File: config.mk
export PLATFORM = ihp-sg13g2
export DESIGN_NAME = stack_engine
export DESIGN_NICKNAME = d
export VERILOG_FILES = /design/src/rtl/stack_pkg.sv /design/src/rtl/stack_bound_check.sv /design/src/rtl/stack_engine.sv
export SDC_FILE = /design/constraint.sdc
export NUM_CORES = 1
export LEC_CHECK = 0
export BUFFER_PORTS_ARGS = -buffer_cell sg13g2_buf_4
export CORE_ASPECT_RATIO = 0.8
export CORE_MARGIN = 20
export CORE_UTILIZATION = 54
export DETAILED_ROUTE_END_ITERATION = 10
export GPL_ROUTABILITY_DRIVEN = 0
export PLACE_DENSITY = 0.82
export RECOVER_POWER = 50
export SYNTH_ARGS = -nofsm -noshare
export SYNTH_HDL_FRONTEND = slang
export SYNTH_SLANG_ARGS = --single-unit
File: constraint.sdc
create_clock -name clk -period 3.84 [get_ports clk]
set_input_delay 0.576 -clock clk [delete_from_list [all_inputs] [get_ports clk]]
set_output_delay 0.576 -clock clk [all_outputs]
set_load 0.005 [all_outputs]
File: src/rtl/stack_pkg.sv
// Shared definitions for the stack engine: command opcodes, fault codes,
// controller state encoding and small opcode-classification helpers.
package stack_pkg;

    // Control-unit command opcodes; encodings 5..7 are rejected as illegal.
    typedef enum logic [2:0] {
        OP_PUSH    = 3'd0,
        OP_POP     = 3'd1,
        OP_SAVE    = 3'd2,
        OP_RESTORE = 3'd3,
        OP_SETSP   = 3'd4
    } op_e;

    // Reported with a faulted response.
    localparam logic [1:0] FC_NONE      = 2'b00;
    localparam logic [1:0] FC_OVERFLOW  = 2'b01;
    localparam logic [1:0] FC_UNDERFLOW = 2'b10;
    localparam logic [1:0] FC_ILLEGAL   = 2'b11;

    // Controller states.
    localparam logic [1:0] S_IDLE  = 2'd0;
    localparam logic [1:0] S_CHECK = 2'd1;
    localparam logic [1:0] S_MEM   = 2'd2;
    localparam logic [1:0] S_RESP  = 2'd3;

    // Opcodes that move data towards memory (stack grows downward).
    function automatic logic is_write_op(input logic [2:0] op);
        return (op == OP_PUSH) || (op == OP_SAVE);
    endfunction

    // Opcodes that move a whole context frame rather than a single word.
    function automatic logic is_multi_op(input logic [2:0] op);
        return (op == OP_SAVE) || (op == OP_RESTORE);
    endfunction

endpackage

File: src/rtl/stack_bound_check.sv
// Combinational limit rules for stack commands: decides whether a command
// may proceed given the current depth, and which fault to report if not.
module stack_bound_check
    import stack_pkg::*;
#(
    parameter  int          DATA_W    = 16,
    parameter  int unsigned STACK_TOP = 'h0400,
    parameter  int          DEPTH     = 64,
    parameter  int          CTX_WORDS = 3,
    localparam int          DW        = $clog2(DEPTH + 1)
) (
    input  logic [2:0]        i_op,
    input  logic [DW-1:0]     i_depth,
    input  logic [DATA_W-1:0] i_cmd_data,
    output logic              o_ok,
    output logic [1:0]        o_fault_code
);

    localparam longint unsigned DEPTH_L  = 64'(DEPTH);
    localparam longint unsigned CTX_L    = 64'(CTX_WORDS);
    localparam longint unsigned TOP_L    = 64'(STACK_TOP);
    localparam longint unsigned BOTTOM_L = 64'(STACK_TOP) - 64'(DEPTH);

    longint unsigned w_depth;
    longint unsigned w_data;

    // Evaluate the rule for the latched opcode; widen to avoid wrap in the sums.
    always_comb begin
        // NOTE: every output of a combinational block gets a default first so
        // no path leaves it unassigned, which would infer a latch.
        o_ok         = 1'b0;
        o_fault_code = FC_NONE;
        w_depth      = 64'(i_depth);
        w_data       = 64'(i_cmd_data);
        case (i_op)
            OP_PUSH: begin
                if (w_depth < DEPTH_L) o_ok = 1'b1;
                else                   o_fault_code = FC_OVERFLOW;
            end
            OP_POP: begin
                if (w_depth > 64'd0) o_ok = 1'b1;
                else                 o_fault_code = FC_UNDERFLOW;
            end
            OP_SAVE: begin
                if (w_depth + CTX_L <= DEPTH_L) o_ok = 1'b1;
                else                            o_fault_code = FC_OVERFLOW;
            end
            OP_RESTORE: begin
                if (w_depth >= CTX_L) o_ok = 1'b1;
                else                  o_fault_code = FC_UNDERFLOW;
            end
            OP_SETSP: begin
                if (w_data >= BOTTOM_L && w_data <= TOP_L) o_ok = 1'b1;
                else                                       o_fault_code = FC_ILLEGAL;
            end
            default: o_fault_code = FC_ILLEGAL;
        endcase
    end

endmodule

File: src/rtl/stack_engine.sv
// Hardware stack controller: serialises PUSH/POP and multi-word context
// SAVE/RESTORE onto the data-memory port of a full-descending stack, rejects
// overflow/underflow before any memory traffic and tracks a high-water mark.
module stack_engine
    import stack_pkg::*;
#(
    parameter  int          DATA_W    = 16,
    parameter  int          ADDR_W    = 16,
    parameter  int unsigned STACK_TOP = 'h0400,
    parameter  int          DEPTH     = 64,
    parameter  int          CTX_WORDS = 3,
    localparam int          DW        = $clog2(DEPTH + 1)
) (
    input  logic                          clk,
    input  logic                          rst,
    input  logic                          cmd_valid,
    output logic                          cmd_ready,
    input  logic [2:0]                    cmd_op,
    input  logic [DATA_W-1:0]             cmd_data,
    input  logic [CTX_WORDS*DATA_W-1:0]   ctx_in,
    output logic                          rsp_valid,
    output logic [DATA_W-1:0]             rsp_data,
    output logic [CTX_WORDS*DATA_W-1:0]   ctx_out,
    output logic                          fault,
    output logic [1:0]                    fault_code,
    output logic                          mem_req,
    output logic                          mem_we,
    output logic [ADDR_W-1:0]             mem_addr,
    output logic [DATA_W-1:0]             mem_wdata,
    input  logic [DATA_W-1:0]             mem_rdata,
    input  logic                          mem_ack,
    output logic [ADDR_W-1:0]             sp,
    output logic [DW-1:0]                 depth,
    output logic [DW-1:0]                 max_depth
);

    localparam int                CW        = (CTX_WORDS > 1) ? $clog2(CTX_WORDS) : 1;
    localparam logic [ADDR_W-1:0] SP_RESET  = ADDR_W'(STACK_TOP);
    localparam logic [CW-1:0]     LAST_WORD = CW'(CTX_WORDS - 1);

    // Controller state and latched command.
    logic [1:0]        r_state;
    logic [2:0]        r_op;
    logic [DATA_W-1:0] r_data;
    logic [DATA_W-1:0] r_ctx_src [CTX_WORDS];

    // Architectural state and held results.
    logic [ADDR_W-1:0] r_sp;
    logic [DW-1:0]     r_max_depth;
    logic [CW-1:0]     r_cnt;
    logic              r_fault;
    logic [1:0]        r_fault_code;
    logic [DATA_W-1:0] r_rsp_data;
    logic [DATA_W-1:0] r_ctx_dst [CTX_WORDS];

    // Derived signals.
    logic              w_ok;
    logic [1:0]        w_fault_code;
    logic              w_is_write;
    logic              w_is_multi;
    logic              w_last;
    logic [CW-1:0]     w_rest_idx;
    logic [DATA_W-1:0] w_wdata;
    logic [DW-1:0]     w_depth;

    assign w_depth    = DW'(SP_RESET - r_sp);
    assign w_is_write = is_write_op(r_op);
    assign w_is_multi = is_multi_op(r_op);
    assign w_last     = !w_is_multi || (r_cnt == LAST_WORD);
    // RESTORE fills the frame from the highest word down so it mirrors SAVE.
    assign w_rest_idx = LAST_WORD - r_cnt;
    assign w_wdata    = (r_op == OP_SAVE) ? r_ctx_src[r_cnt] : r_data;

    stack_bound_check #(
        .DATA_W    (DATA_W),
        .STACK_TOP (STACK_TOP),
        .DEPTH     (DEPTH),
        .CTX_WORDS (CTX_WORDS)
    ) u_bound_check (
        .i_op         (r_op),
        .i_depth      (w_depth),
        .i_cmd_data   (r_data),
        .o_ok         (w_ok),
        .o_fault_code (w_fault_code)
    );

    // Command sequencing: accept, check limits, run the memory transfers, respond.
    always_ff @(posedge clk or posedge rst) begin
        if (rst) begin
            // NOTE: the small context arrays are reset along with everything
            // else because they drive outputs that must read zero after reset.
            r_state      <= S_IDLE;
            r_op         <= 3'd0;
            r_data       <= '0;
            r_sp         <= SP_RESET;
            r_cnt        <= '0;
            r_fault      <= 1'b0;
            r_fault_code <= FC_NONE;
            r_rsp_data   <= '0;
            for (int i = 0; i < CTX_WORDS; i++) begin
                r_ctx_src[i] <= '0;
                r_ctx_dst[i] <= '0;
            end
        end else begin
            // NOTE: state is updated with non-blocking assignments so every
            // register sees the pre-edge values regardless of statement order.
            case (r_state)
                S_IDLE: begin
                    if (cmd_valid) begin
                        r_op         <= cmd_op;
                        r_data       <= cmd_data;
                        r_cnt        <= '0;
                        r_fault      <= 1'b0;
                        r_fault_code <= FC_NONE;
                        for (int i = 0; i < CTX_WORDS; i++) begin
                            r_ctx_src[i] <= ctx_in[i*DATA_W +: DATA_W];
                        end
                        r_state <= S_CHECK;
                    end
                end
                S_CHECK: begin
                    if (!w_ok) begin
                        r_fault      <= 1'b1;
                        r_fault_code <= w_fault_code;
                        r_state      <= S_RESP;
                    end else if (r_op == OP_SETSP) begin
                        r_sp    <= ADDR_W'(r_data);
                        r_state <= S_RESP;
                    end else begin
                        r_state <= S_MEM;
                    end
                end
                S_MEM: begin
                    if (mem_ack) begin
                        if (w_is_write) r_sp <= r_sp - ADDR_W'(1);
                        else            r_sp <= r_sp + ADDR_W'(1);
                        if (r_op == OP_POP)     r_rsp_data            <= mem_rdata;
                        if (r_op == OP_RESTORE) r_ctx_dst[w_rest_idx] <= mem_rdata;
                        if (w_last) r_state <= S_RESP;
                        else        r_cnt   <= r_cnt + CW'(1);
                    end
                end
                default: r_state <= S_IDLE;
            endcase
        end
    end

    // High-water mark follows depth one cycle later; SETSP never lowers it.
    always_ff @(posedge clk or posedge rst) begin
        if (rst)                        r_max_depth <= '0;
        else if (w_depth > r_max_depth) r_max_depth <= w_depth;
    end

    // Memory port is driven only in MEM so reset drops the request at once.
    always_comb begin
        mem_req   = 1'b0;
        mem_we    = 1'b0;
        mem_addr  = '0;
        mem_wdata = '0;
        if (r_state == S_MEM) begin
            mem_req   = 1'b1;
            mem_we    = w_is_write;
            mem_addr  = w_is_write ? (r_sp - ADDR_W'(1)) : r_sp;
            mem_wdata = w_is_write ? w_wdata : '0;
        end
    end

    for (genvar g = 0; g < CTX_WORDS; g++) begin : g_ctx_out
        assign ctx_out[g*DATA_W +: DATA_W] = r_ctx_dst[g];
    end

    assign cmd_ready  = (r_state == S_IDLE);
    assign rsp_valid  = (r_state == S_RESP);
    assign fault      = rsp_valid && r_fault;
    assign fault_code = rsp_valid ? r_fault_code : FC_NONE;
    assign rsp_data   = r_rsp_data;
    assign sp         = r_sp;
    assign depth      = w_depth;
    assign max_depth  = r_max_depth;

endmodule

File: ihp-sg13g2_excerpts/config.mk
# Excerpt of ihp-sg13g2/config.mk
# A value set with ?= is a default, which the design's own settings replace.
export DONT_USE_CELLS += \
sg13g2_lgcp_1 \
sg13g2_sighold \
sg13g2_slgcp_1 \
sg13g2_dfrbp_2
export IO_PLACER_V ?= Metal2
export IO_PLACER_H ?= Metal3
export CORE_MARGIN ?= 17.5
export PLACE_DENSITY ?= 0.65
export MIN_ROUTING_LAYER    ?= Metal2
export MAX_ROUTING_LAYER    ?= Metal5
File: ihp-sg13g2_excerpts/tech.lef
# Excerpt of ihp-sg13g2/lef/sg13g2_tech.lef
LAYER Metal1
  TYPE ROUTING ;
  DIRECTION HORIZONTAL ;
  PITCH 0.42 ;
  WIDTH 0.16 ;
END Metal1
LAYER Metal2
  TYPE ROUTING ;
  DIRECTION VERTICAL ;
  PITCH 0.48 ;
  WIDTH 0.20 ;
END Metal2
LAYER Metal3
  TYPE ROUTING ;
  DIRECTION HORIZONTAL ;
  PITCH 0.42 ;
  WIDTH 0.20 ;
END Metal3
LAYER Metal4
  TYPE ROUTING ;
  DIRECTION VERTICAL ;
  PITCH 0.48 ;
  WIDTH 0.20 ;
END Metal4
LAYER Metal5
  TYPE ROUTING ;
  DIRECTION HORIZONTAL ;
  PITCH 0.42 ;
  WIDTH 0.20 ;
END Metal5
# Excerpt of ihp-sg13g2/lef/sg13g2_stdcell.lef
SITE CoreSite
  CLASS CORE ;
  SIZE 0.48 BY 3.78 ;
END CoreSite
File: ihp-sg13g2_excerpts/setRC.tcl
# Excerpt of ihp-sg13g2/setRC.tcl
# kohm/um and pF/um, for estimates until the routed wires are extracted.
set_layer_rc -layer Metal2 -resistance 2.53519E-03 -capacitance 1.69121E-04
set_layer_rc -layer Metal3 -resistance 1.54329E-03 -capacitance 1.82832E-04
set_layer_rc -layer Metal4 -resistance 6.31424E-04 -capacitance 1.66454E-04
set_layer_rc -layer Metal5 -resistance 6.84051E-04 -capacitance 8.57431E-05
set_wire_rc -signal -resistance 2.07259E-03 -capacitance 1.73072E-04
set_wire_rc -clock -resistance 2.48603E-03 -capacitance 1.44812E-04
File: ihp-sg13g2_excerpts/cells.lib
/* Parts of the Liberty data used for synthesis and timing (excerpt, values as in the source). It
   holds, for a selection of cell families, the type with the most total area after synthesis of run
   1. It also covers part of the worst setup path after synthesis of run 1. Some of that path's arcs
   have their delay table, in full. Of an arc's conditions, only those that set its delay on the
   path are kept. Further tables are examples, with their first few index points only. Everything
   else is left out. */
/* ihp-sg13g2/lib/sg13g2_stdcell_typ_1p20V_25C.lib */
library (sg13g2_stdcell_typ_1p20V_25C) {
  delay_model : table_lookup;
  capacitive_load_unit (1,pf);
  leakage_power_unit : "1pW";
  time_unit : "1ns";
  voltage_unit : "1V";
  nom_temperature : 25;
  nom_voltage : 1.2;
  operating_conditions (sg13g2_stdcell_typ_1p20V_25C) {
    process : 1;
    temperature : 25;
    voltage : 1.2;
  }
  lu_table_template (TIMING_DELAY_7x7ds1) {
    variable_1 : input_net_transition;
    variable_2 : total_output_net_capacitance;
  }
  power_lut_template (passive_POWER_7x1ds1) {
    variable_1 : input_transition_time;
  }
  cell (sg13g2_a21oi_1) {
    area : 9.072;
    cell_leakage_power : 114.477;
    pin (Y) {
      direction : "output";
      function : "!((A1*A2)+B1)";
    }
    pin (A1) {
      direction : "input";
      capacitance : 0.00301392;
      rise_capacitance : 0.00298592;
      fall_capacitance : 0.00304192;
    }
    pin (A2) {
      direction : "input";
      capacitance : 0.00304949;
      rise_capacitance : 0.00309582;
      fall_capacitance : 0.00300316;
    }
    pin (B1) {
      direction : "input";
      capacitance : 0.00287829;
      rise_capacitance : 0.0029488;
      fall_capacitance : 0.00280779;
    }
  }
  cell (sg13g2_dfrbpq_1) {
    area : 48.9888;
    cell_leakage_power : 510.516;
    pin (Q) {
      direction : "output";
      function : "IQ";
    }
    pin (CLK) {
      direction : "input";
      capacitance : 0.00276968;
      rise_capacitance : 0.00296935;
      fall_capacitance : 0.00253673;
      internal_power () {
        rise_power (passive_POWER_7x1ds1) {
          index_1 ("0.0186, 0.0966");
          values ( \
            "0.0110468, 0.0106605" \
          );
        }
      }
    }
    pin (D) {
      direction : "input";
      capacitance : 0.00141962;
      rise_capacitance : 0.00140953;
      fall_capacitance : 0.00142972;
    }
    pin (RESET_B) {
      direction : "input";
      capacitance : 0.00508666;
      rise_capacitance : 0.00509659;
      fall_capacitance : 0.00507838;
    }
    ff (IQ,IQN) {
      clear : "RESET_B'";
      clocked_on : "CLK";
      next_state : "D";
    }
  }
  cell (sg13g2_mux2_1) {
    area : 18.144;
    cell_leakage_power : 246.339;
    pin (X) {
      direction : "output";
      function : "(!S*A0)+(S*A1)";
    }
    pin (A0) {
      direction : "input";
      capacitance : 0.00278055;
      rise_capacitance : 0.00282301;
      fall_capacitance : 0.00273808;
    }
    pin (A1) {
      direction : "input";
      capacitance : 0.00288461;
      rise_capacitance : 0.0029269;
      fall_capacitance : 0.00284232;
    }
    pin (S) {
      direction : "input";
      capacitance : 0.00505031;
      rise_capacitance : 0.00509659;
      fall_capacitance : 0.00500403;
    }
  }
  cell (sg13g2_nand2_1) {
    area : 7.2576;
    cell_leakage_power : 81.2456;
    pin (Y) {
      direction : "output";
      function : "!(A*B)";
    }
    pin (A) {
      direction : "input";
      capacitance : 0.00288593;
      rise_capacitance : 0.00292764;
      fall_capacitance : 0.00284422;
    }
    pin (B) {
      direction : "input";
      capacitance : 0.00297812;
      rise_capacitance : 0.00309603;
      fall_capacitance : 0.0028602;
    }
  }
  cell (sg13g2_nand3_1) {
    area : 9.072;
    pin (Y) {
      direction : "output";
      function : "!(A*B*C)";
      timing () {
        related_pin : "B";
        timing_sense : negative_unate;
        timing_type : combinational;
        cell_fall (TIMING_DELAY_7x7ds1) {
          index_1 ("0.0186, 0.0966, 0.174, 0.3294, 0.6408, 1.263, 2.5074");
          index_2 ("0.001, 0.0234, 0.039, 0.0648, 0.108, 0.18, 0.3");
          values ( \
            "0.0533148, 0.188643, 0.281644, 0.435409, 0.692412, 1.12095, 1.83511", \
            "0.0793009, 0.223065, 0.316535, 0.470481, 0.727995, 1.15692, 1.87092", \
            "0.0964369, 0.254611, 0.349713, 0.504202, 0.761771, 1.19054, 1.9057", \
            "0.119542, 0.308527, 0.411013, 0.569884, 0.82877, 1.25777, 1.97299", \
            "0.151558, 0.395689, 0.514605, 0.689952, 0.960926, 1.39386, 2.10871", \
            "0.19783, 0.52577, 0.675432, 0.886294, 1.19177, 1.65365, 2.38264", \
            "0.268195, 0.709684, 0.911292, 1.18024, 1.55747, 2.09096, 2.88425" \
          );
        }
      }
    }
    pin (A) {
      direction : "input";
      capacitance : 0.00287977;
      rise_capacitance : 0.00291574;
      fall_capacitance : 0.0028438;
    }
    pin (B) {
      direction : "input";
      capacitance : 0.00300949;
      rise_capacitance : 0.00311491;
      fall_capacitance : 0.00290407;
    }
    pin (C) {
      direction : "input";
      capacitance : 0.00297917;
      rise_capacitance : 0.00310025;
      fall_capacitance : 0.00285809;
    }
  }
  cell (sg13g2_nor2_1) {
    area : 7.2576;
    pin (Y) {
      direction : "output";
      function : "!(A+B)";
      timing () {
        related_pin : "B";
        timing_sense : negative_unate;
        timing_type : combinational;
        cell_rise (TIMING_DELAY_7x7ds1) {
          index_1 ("0.0186, 0.0966, 0.174, 0.3294, 0.6408, 1.263, 2.5074");
          index_2 ("0.001, 0.0234, 0.039, 0.0648, 0.108, 0.18, 0.3");
          values ( \
            "0.0354437, 0.167884, 0.257977, 0.406183, 0.654438, 1.06774, 1.75696", \
            "0.0583183, 0.203188, 0.293381, 0.442158, 0.690831, 1.10461, 1.79402", \
            "0.0706742, 0.236449, 0.327929, 0.476635, 0.725244, 1.14, 1.82824", \
            "0.0875366, 0.294866, 0.395804, 0.54924, 0.798443, 1.21217, 1.90141", \
            "0.110238, 0.382659, 0.507416, 0.682432, 0.944948, 1.36212, 2.05097", \
            "0.139966, 0.503209, 0.664244, 0.885028, 1.19355, 1.64636, 2.34522", \
            "0.178398, 0.659607, 0.878351, 1.16965, 1.5666, 2.11326, 2.89652" \
          );
        }
      }
    }
    pin (A) {
      direction : "input";
      capacitance : 0.00304068;
      rise_capacitance : 0.00301218;
      fall_capacitance : 0.00306918;
    }
    pin (B) {
      direction : "input";
      capacitance : 0.00291906;
      rise_capacitance : 0.00299277;
      fall_capacitance : 0.00284534;
    }
  }
  cell (sg13g2_o21ai_1) {
    area : 9.072;
    cell_leakage_power : 126.64;
    pin (Y) {
      direction : "output";
      function : "!((A1+A2)*B1)";
    }
    pin (A1) {
      direction : "input";
      capacitance : 0.00337155;
      rise_capacitance : 0.00346418;
      fall_capacitance : 0.00327892;
    }
    pin (A2) {
      direction : "input";
      capacitance : 0.0033406;
      rise_capacitance : 0.00352754;
      fall_capacitance : 0.00315366;
    }
    pin (B1) {
      direction : "input";
      capacitance : 0.00320963;
      rise_capacitance : 0.00329962;
      fall_capacitance : 0.00311964;
    }
  }
  cell (sg13g2_xor2_1) {
    area : 14.5152;
    pin (X) {
      direction : "output";
      function : "(A^B)";
      timing () {
        related_pin : "B";
        timing_sense : positive_unate;
        timing_type : combinational;
        when : "!A";
        cell_fall (TIMING_DELAY_7x7ds1) {
          index_1 ("0.0186, 0.0966, 0.174, 0.3294, 0.6408, 1.263, 2.5074");
          index_2 ("0.001, 0.0234, 0.039, 0.0648, 0.108, 0.18, 0.3");
          values ( \
            "0.0809645, 0.141876, 0.177067, 0.234528, 0.330408, 0.490294, 0.756544", \
            "0.112178, 0.174534, 0.210026, 0.267472, 0.363279, 0.522967, 0.78912", \
            "0.133433, 0.197358, 0.233275, 0.290774, 0.386687, 0.546587, 0.812502", \
            "0.163567, 0.230612, 0.266597, 0.324382, 0.420676, 0.5805, 0.846538", \
            "0.203263, 0.277128, 0.313833, 0.37142, 0.467291, 0.6271, 0.893498", \
            "0.253888, 0.337879, 0.376417, 0.43392, 0.530161, 0.689753, 0.955462", \
            "0.313236, 0.417072, 0.460775, 0.52154, 0.618794, 0.779204, 1.04564" \
          );
        }
      }
    }
    pin (A) {
      direction : "input";
      capacitance : 0.00574527;
      rise_capacitance : 0.00581365;
      fall_capacitance : 0.00567688;
    }
    pin (B) {
      direction : "input";
      capacitance : 0.00513561;
      rise_capacitance : 0.00521677;
      fall_capacitance : 0.00505445;
    }
  }
}
# --- The excerpt's cells in the synthesized netlist of run 1 ---
synth_cells_by_type:
  columns: ["lib_cell", "count", "total_area_um2"]
  rows:
  - ["dfrbpq_1", 161, 7887.2]
  - ["mux2_1", 158, 2866.8]
  - ["o21ai_1", 85, 771.1]
  - ["a21oi_1", 44, 399.2]
  - ["nand2_1", 41, 297.6]
  - ["nor2_1", 25, 181.4]
  - ["nand3_1", 19, 172.4]
  - ["xor2_1", 2, 29.0]
  - ["other types (24)", 198, 1913.7]
  - ["all cells", 733, 14518.3]

# --- Worst setup path after synthesis of run 1, arc by arc ---
# OpenSTA, ideal clock, no wires.
synth_path_start:
  kind: "reg2out"
  launch_clk_at_ns: 0.0000
synth_arcs:
  columns: ["lib_cell", "pins", "edges", "in_slew_ns", "load_pF", "arc_delay_ns"]
  rows:
  - ["dfrbpq_1", "CLK to Q", "rise to fall", 0.0000, 0.0218, 0.1961]
  - ["buf_16", "A to X", "fall to fall", 0.0740, 0.0282, 0.0943]
  - ["nor4_2", "B to Y", "fall to rise", 0.0231, 0.0213, 0.2299]
  - ["nand4_1", "D to Y", "rise to fall", 0.2372, 0.0036, 0.1590]
  - ["buf_4", "A to X", "fall to fall", 0.0906, 0.0255, 0.1142]
  - ["nor2_2", "B to Y", "fall to rise", 0.0363, 0.0203, 0.0973]
  - ["nand3_1", "B to Y", "rise to fall", 0.1032, 0.0036, 0.0972]
  - ["buf_4", "A to X", "fall to fall", 0.0659, 0.0173, 0.0965]
  - ["xor2_1", "B to X", "fall to fall", 0.0298, 0.0028, 0.0905]
  - ["nor2_1", "B to Y", "fall to rise", 0.0485, 0.0050, 0.0687]
synth_path_end:
  arrival_ns: 1.2437
  required_ns: 3.2640
  path_slack_ns: 2.0203

==> impl_metrics.ini, run 1 <==
[outcome]
run_status = finished with violations
violations = fanout limit

[clock_network]
cts_buffers = 49
cts_tree = built
hold_buffers = 0
clock-sinks = 161
cts_setup_buffers = 0
clkTransAtPathRegs_ns = 0.03
cts-resized-gates = 0
cts-htree-levels = 5
clock-root-buffer = buf_8
clk_latency_ns = 0.37
cts.path.max_buffers = 3

[detailed_routing]
drt_iter0_drc = 364
post-route-drc-count = 0
wl_metal2_um = 16500
avgRoutedWirePerCell_um = 32.3
vias = 6379
viasPerCell = 6.23
wl_metal3_um = 15900
drt_wl_total_um = 33100
ant_nets = 0
routed-wl-metal4_um = 680
firstDrtPassIters = 5

[power_and_ir_drop]
vdd_ir_drop_max_mv = 5.11
clkPwrFrac = 0.237
power.internal_mw = 5.72
power_frac_comb = 0.285
p_leak_nw = 619
power_density_nw_per_um2 = 396
p_sw_frac = 0.244
seqPwrFrac = 0.478
p_sw_mw = 1.85

[floorplan]
die_y_um = 187
dieArea_um2 = 41700
die_w_um = 223
start_util = 0.553
taps = 0
num_io_pins = 220
core_um2 = 26300
core.rowCount = 38

[setup_path]
regToRegSetupSlack_ns = 1.46
critPathMaxFanout = 7
r2r_start = sp[2]
cp-startpoint = sp[2]
critPathLaunchType = flop
end_kind = primary output
r2r_end = sp[12]
r2r_cells = 7
arrival_ns = 2.53
crit_required_ns = 3.26
worstSetupEndpoint = mem_addr[11]
crit_type = flop to primary output

[place]
place_inst = 974
io_buffers = 219
placedInstanceArea_um2 = 17700
post-dp-hpwl_um = 25800

[logic_synthesis]
syn_inst = 733
ys.warnings.count = 1
ys.flop_type = dfrbpq_1
yosys.cell_types.count = 32
yosysSeqAreaShare = 0.543
avgSynthCellArea_um2 = 19.8
synth_area_um2 = 14500
syn_nets = 820
synth-seq-cells = 161

[finish]
drive_above_1_share = 0.203
fin_area_um2 = 19100
antennaDiodeCount = 0
stdcell_count = 1024
fin_nets = 1112
layout_commonest_cell = dfrbpq_1
syn2layout_area_growth_pct = 31.7
fill_cells = 1085
final_cell_mix = 161 x dfrbpq_1, 158 x mux2_1, 150 x buf_4

[timing]
relSlewSlack = 0.778
fin_crit_ns = 3.10
rsz0062_at_grt = no
max_freq_ghz = 0.322
fin_setup_tns_ns = 0
worstMarginPinSlew_ns = 0.556
drv_fanout = 1
whs_ns = 0.287
period_share = 0.808
hold_viol_final = 0
maxSlewViolCount = 0
finalClockSkew_ns = 0.0110
setup_viol = 0

[global_routing]
track_usage = 0.107
grt_pass1_wl_um = 50500
antenna_found_initial = 0
grt_overflow_total = 0
grt_pass1_vias = 6675
grt_max_degree = 17

[job]
drv_cap = 0

[min_path]
min_path_type = flop to flop
min_path_cells = 2
power by group through the flow:
| stage | clock (mW) | combinational [mW] | sequential (mW) |
|---|---|---|---|
| 2_1_floorplan | 0 | 1.33 | 3.55 |
| 3_3_place_gp | 0 | 2.18 | 3.65 |
| 3_5_place_dp | 0 | 2.22 | 3.66 |
| 4_1_cts | 1.80 | 2.25 | 3.65 |
| 5_1_grt | 1.87 | 2.37 | 3.68 |
| 6_report | 1.79 | 2.16 | 3.62 |
routing by layer:
| layer | track usage | vias up | part of all wire |
|---|---|---|---|
| Metal5 | 0 | - | 0.00063 |
| Metal4 | 0.000982 | 2 | 0.021 |
| Metal3 | 0.180 | 115 | 0.48 |
| Metal2 | 0.255 | 2987 | 0.50 |
| Metal1 | - | 3275 | - |
cell families after synthesis:
logic type             share of synthesized area
multiplexers                               0.197
AO/OA/AOI/OAI                             0.0959
buffers and inverters                     0.0541
flip-flops                                 0.543
AND/OR/NAND/NOR                           0.0942
XOR/XNOR                                  0.0150
sequential cells by signal (all words and copies together) (netlist names):
signal / cells
ctx_out: 48
r_ctx_src: 48
r_data: 16
rsp_data: 16
sp: 16
max_depth: 7
r_op: 3
r_cnt: 2
r_fault_code: 2
r_state: 2
r_fault: 1
critical path, stage by stage, from the launching register on:
cell and delay [ns]:
dfrbpq_1 0.20, nor4_1 0.49, nand4_1 0.57, nor2_2 0.26, nand3_1 0.29, xor2_1 0.16, nor2_1 0.09, buf_4 0.11
Yosys cell counts, types with 4 or more instances:
cell type  count  area (µm²)
xnor2_1       13         189
buf_4          6        87.1
nor2_1        25         181
nor3_1         6        54.4
mux2_1       158        2870
dfrbpq_1     161        7890
nand4_1       10         109
nand3_1       19         172
nand2_1       41         298
buf_2         11        99.8
buf_1         38         276
a21oi_1       44         399
nor2b_1        6        54.4
or2_1          9        81.6
inv_1         36         196
nor4_1         4        43.5
nand2b_1      10        90.7
a22oi_1       13         141
and2_1        13         118
o21ai_1       85         771
worst min-delay path by stage:
stage                          to  slack [ns]  startpoint
final                     r_fault        0.29     r_fault
after global routing      r_fault        0.31     r_fault
after floorplan           r_fault        0.26     r_fault
after detailed placement  r_fault        0.29     r_fault
after global placement    r_fault        0.27     r_fault
after CTS                 r_fault        0.29     r_fault
through the flow:
step | power [mW] | util | setup slack, ns
floorplan | 4.88 | - | 0.316
CTS | 7.70 | 0.732 | 1.03
global route | 7.93 | 0.728 | 0.644
global placement | 5.83 | 0.674 | 1.53
detailed placement | 5.88 | 0.674 | 1.44
finish | 7.57 | 0.728 | 0.737
layout make-up:
class	count	area, µm²	share of cell area
clock buffer	49	1500	0.0787
multi-input combinational	476	5840	0.305
timing repair buffer	300	3680	0.192
sequential	161	7890	0.413
clock inverter	1	5.44	0.000285
inverter	37	207	0.0108
Power figures use the tool's default switching activity.
==> run 2: changes to the inputs <==
- clock period: 3.84 -> 3.2 ns (I/O delays scaled with it)
==> impl_metrics.ini, run 2 (synthesis gave the netlist of run 1 again) <==
[setup_path]
arrival_ns = 2.17
end_kind = primary output
critPathMaxFanout = 7
crit_required_ns = 2.72
r2r_end = sp[2]
r2r_cells = 9
regToRegSetupSlack_ns = 1.18
max_stage_delay_ns = 0.50
r2r_start = r_state[0]
path_buf_inv = 2
critPathLaunchType = flop
cpMaxStageDelayCell = nor4_1
cp_top_family = simple AND/OR/NAND/NOR gates
crit_type = flop to primary output
crit_chain = nor4_1, nand4_1, buf_1, nor2_2, nand3_1, xor2_1, nor2_1, buf_4

[detailed_routing]
viasPerCell = 6.22
routed-wl-metal4_um = 500
firstDrtPassIters = 4
avgRoutedWirePerCell_um = 32.3
wl_metal3_um = 16000
top_layer = Metal5
wl_metal2_um = 16600
drt_wl_total_um = 33200
drt_iter0_drc = 267
ant_nets = 0
vias = 6392
post-route-drc-count = 0

[clock_network]
hold_buffers = 0
cts_tree = built
cts.path.max_buffers = 3
clock-root-buffer = buf_8
cts-resized-gates = 0
clkTransAtPathRegs_ns = 0.03
clock-sinks = 161
clk_latency_ns = 0.37
cts_setup_buffers = 0
cts_buffers = 49
cts-htree-levels = 5

[global_routing]
grt_pass1_vias = 6701
grt_pass1_wl_um = 50200
antenna_found_initial = 0
grt_overflow_total = 0
grt_max_degree = 17
track_usage = 0.106

[power_and_ir_drop]
clkPwrFrac = 0.236
p_leak_nw = 616
power.internal_mw = 6.87
p_sw_frac = 0.245
seqPwrFrac = 0.479
power_frac_comb = 0.285
power_density_nw_per_um2 = 475
vdd_ir_drop_max_mv = 3.93
p_sw_mw = 2.23

[timing]
period_share = 0.828
fin_setup_tns_ns = 0
fin_crit_ns = 2.65
maxSlewViolCount = 0
finalClockSkew_ns = 0.00872
rsz0062_at_grt = no
worstMarginPinSlew_ns = 0.567
max_freq_ghz = 0.377
hold_viol_final = 0
setup_viol = 0
relSlewSlack = 0.774
drv_fanout = 1

[finish]
fill_cells = 1056
layout_commonest_cell = dfrbpq_1
fin_nets = 1115
syn2layout_area_growth_pct = 32.1
drive_above_1_share = 0.191
postLayoutCoreUtil = 0.730
antennaDiodeCount = 0
fin_area_um2 = 19200
final_cell_mix = 161 x dfrbpq_1, 158 x mux2_1, 139 x buf_4

[floorplan]
die_w_um = 223
taps = 0
dieArea_um2 = 41700
die_y_um = 187
num_io_pins = 220
core_um2 = 26300
start_util = 0.553
core.rowCount = 38

[min_path]
hold_start = r_fault
min_path_cells = 2
min_path_type = flop to flop
min_to = r_fault

[place]
placedInstanceArea_um2 = 17700
io_buffers = 219
post-dp-hpwl_um = 26000

[outcome]
run_status = finished with violations
violations = fanout limit

[job]
drv_cap = 0
==> run 2: changes by cell type in the layout (fill, tap and decap cells not counted) <==
cell	before	now
dlygate4sd2_1	57	74
buf_4	150	139
buf_1	93	90
nand2_1	41	42
nand2_2	3	2
==> run 2: area by class of cell <==
type,instances,area [µm²],area share
clock inverters,1,5.44,0.000284
multi-input cells,476,5830,0.304
clock buffers,49,1500,0.0784
inverters,37,207,0.0108
repair buffers,303,3740,0.195
flip-flops and latches,161,7890,0.411
==> run 2: worst max-delay path by stage <==
| stage | cells after the start | start | end | slack [ns] |
|---|---|---|---|---|
| final | 8 | sp[2] | mem_addr[11] | 0.55 |
| after global routing | 8 | sp[2] | mem_addr[11] | 0.38 |
| after CTS | 8 | sp[2] | mem_addr[11] | 0.77 |
| after detailed placement | 8 | sp[2] | mem_addr[11] | 1.17 |
| after global placement | 8 | sp[2] | mem_addr[11] | 1.21 |
| after floorplan | 1 | rst | ctx_out[0] | 1.12 |
==> run 2: layer usage <==
layer   vias up  GRT usage
Metal5        -          0
Metal4        2   0.000436
Metal3      102      0.181
Metal2     3013      0.252
Metal1     3275          -
==> run 2: worst register-to-register path, stage delays in order (launching register included) <==
cell      delay, ns
dfrbpq_1       0.22
nand2b_1       0.22
inv_1          0.20
nand2_1        0.29
o21ai_1        0.28
buf_1          0.22
buf_1          0.16
buf_1          0.14
o21ai_1        0.07
a22oi_1        0.09
==> run 2: through the flow <==
stage          worst slack (ns)  instances  hold WS (ns)  power (mW)
2_1_floorplan              1.12        733         0.265        5.83
3_3_place_gp               1.21        977         0.279        7.01
3_5_place_dp               1.17        977         0.281        7.07
4_1_cts                   0.774       1027         0.285        9.25
5_1_grt                   0.383       1027         0.282        9.53
6_report                  0.550       1027         0.286        9.11
==> run 2: power groups by stage <==
stage	Combinational (mW)	Sequential (mW)	Clock, mW
final	2.60	4.36	2.15
after global routing	2.83	4.44	2.26
after global placement	2.62	4.40	0
after floorplan	1.59	4.24	0
after detailed placement	2.66	4.41	0
after CTS	2.68	4.40	2.16
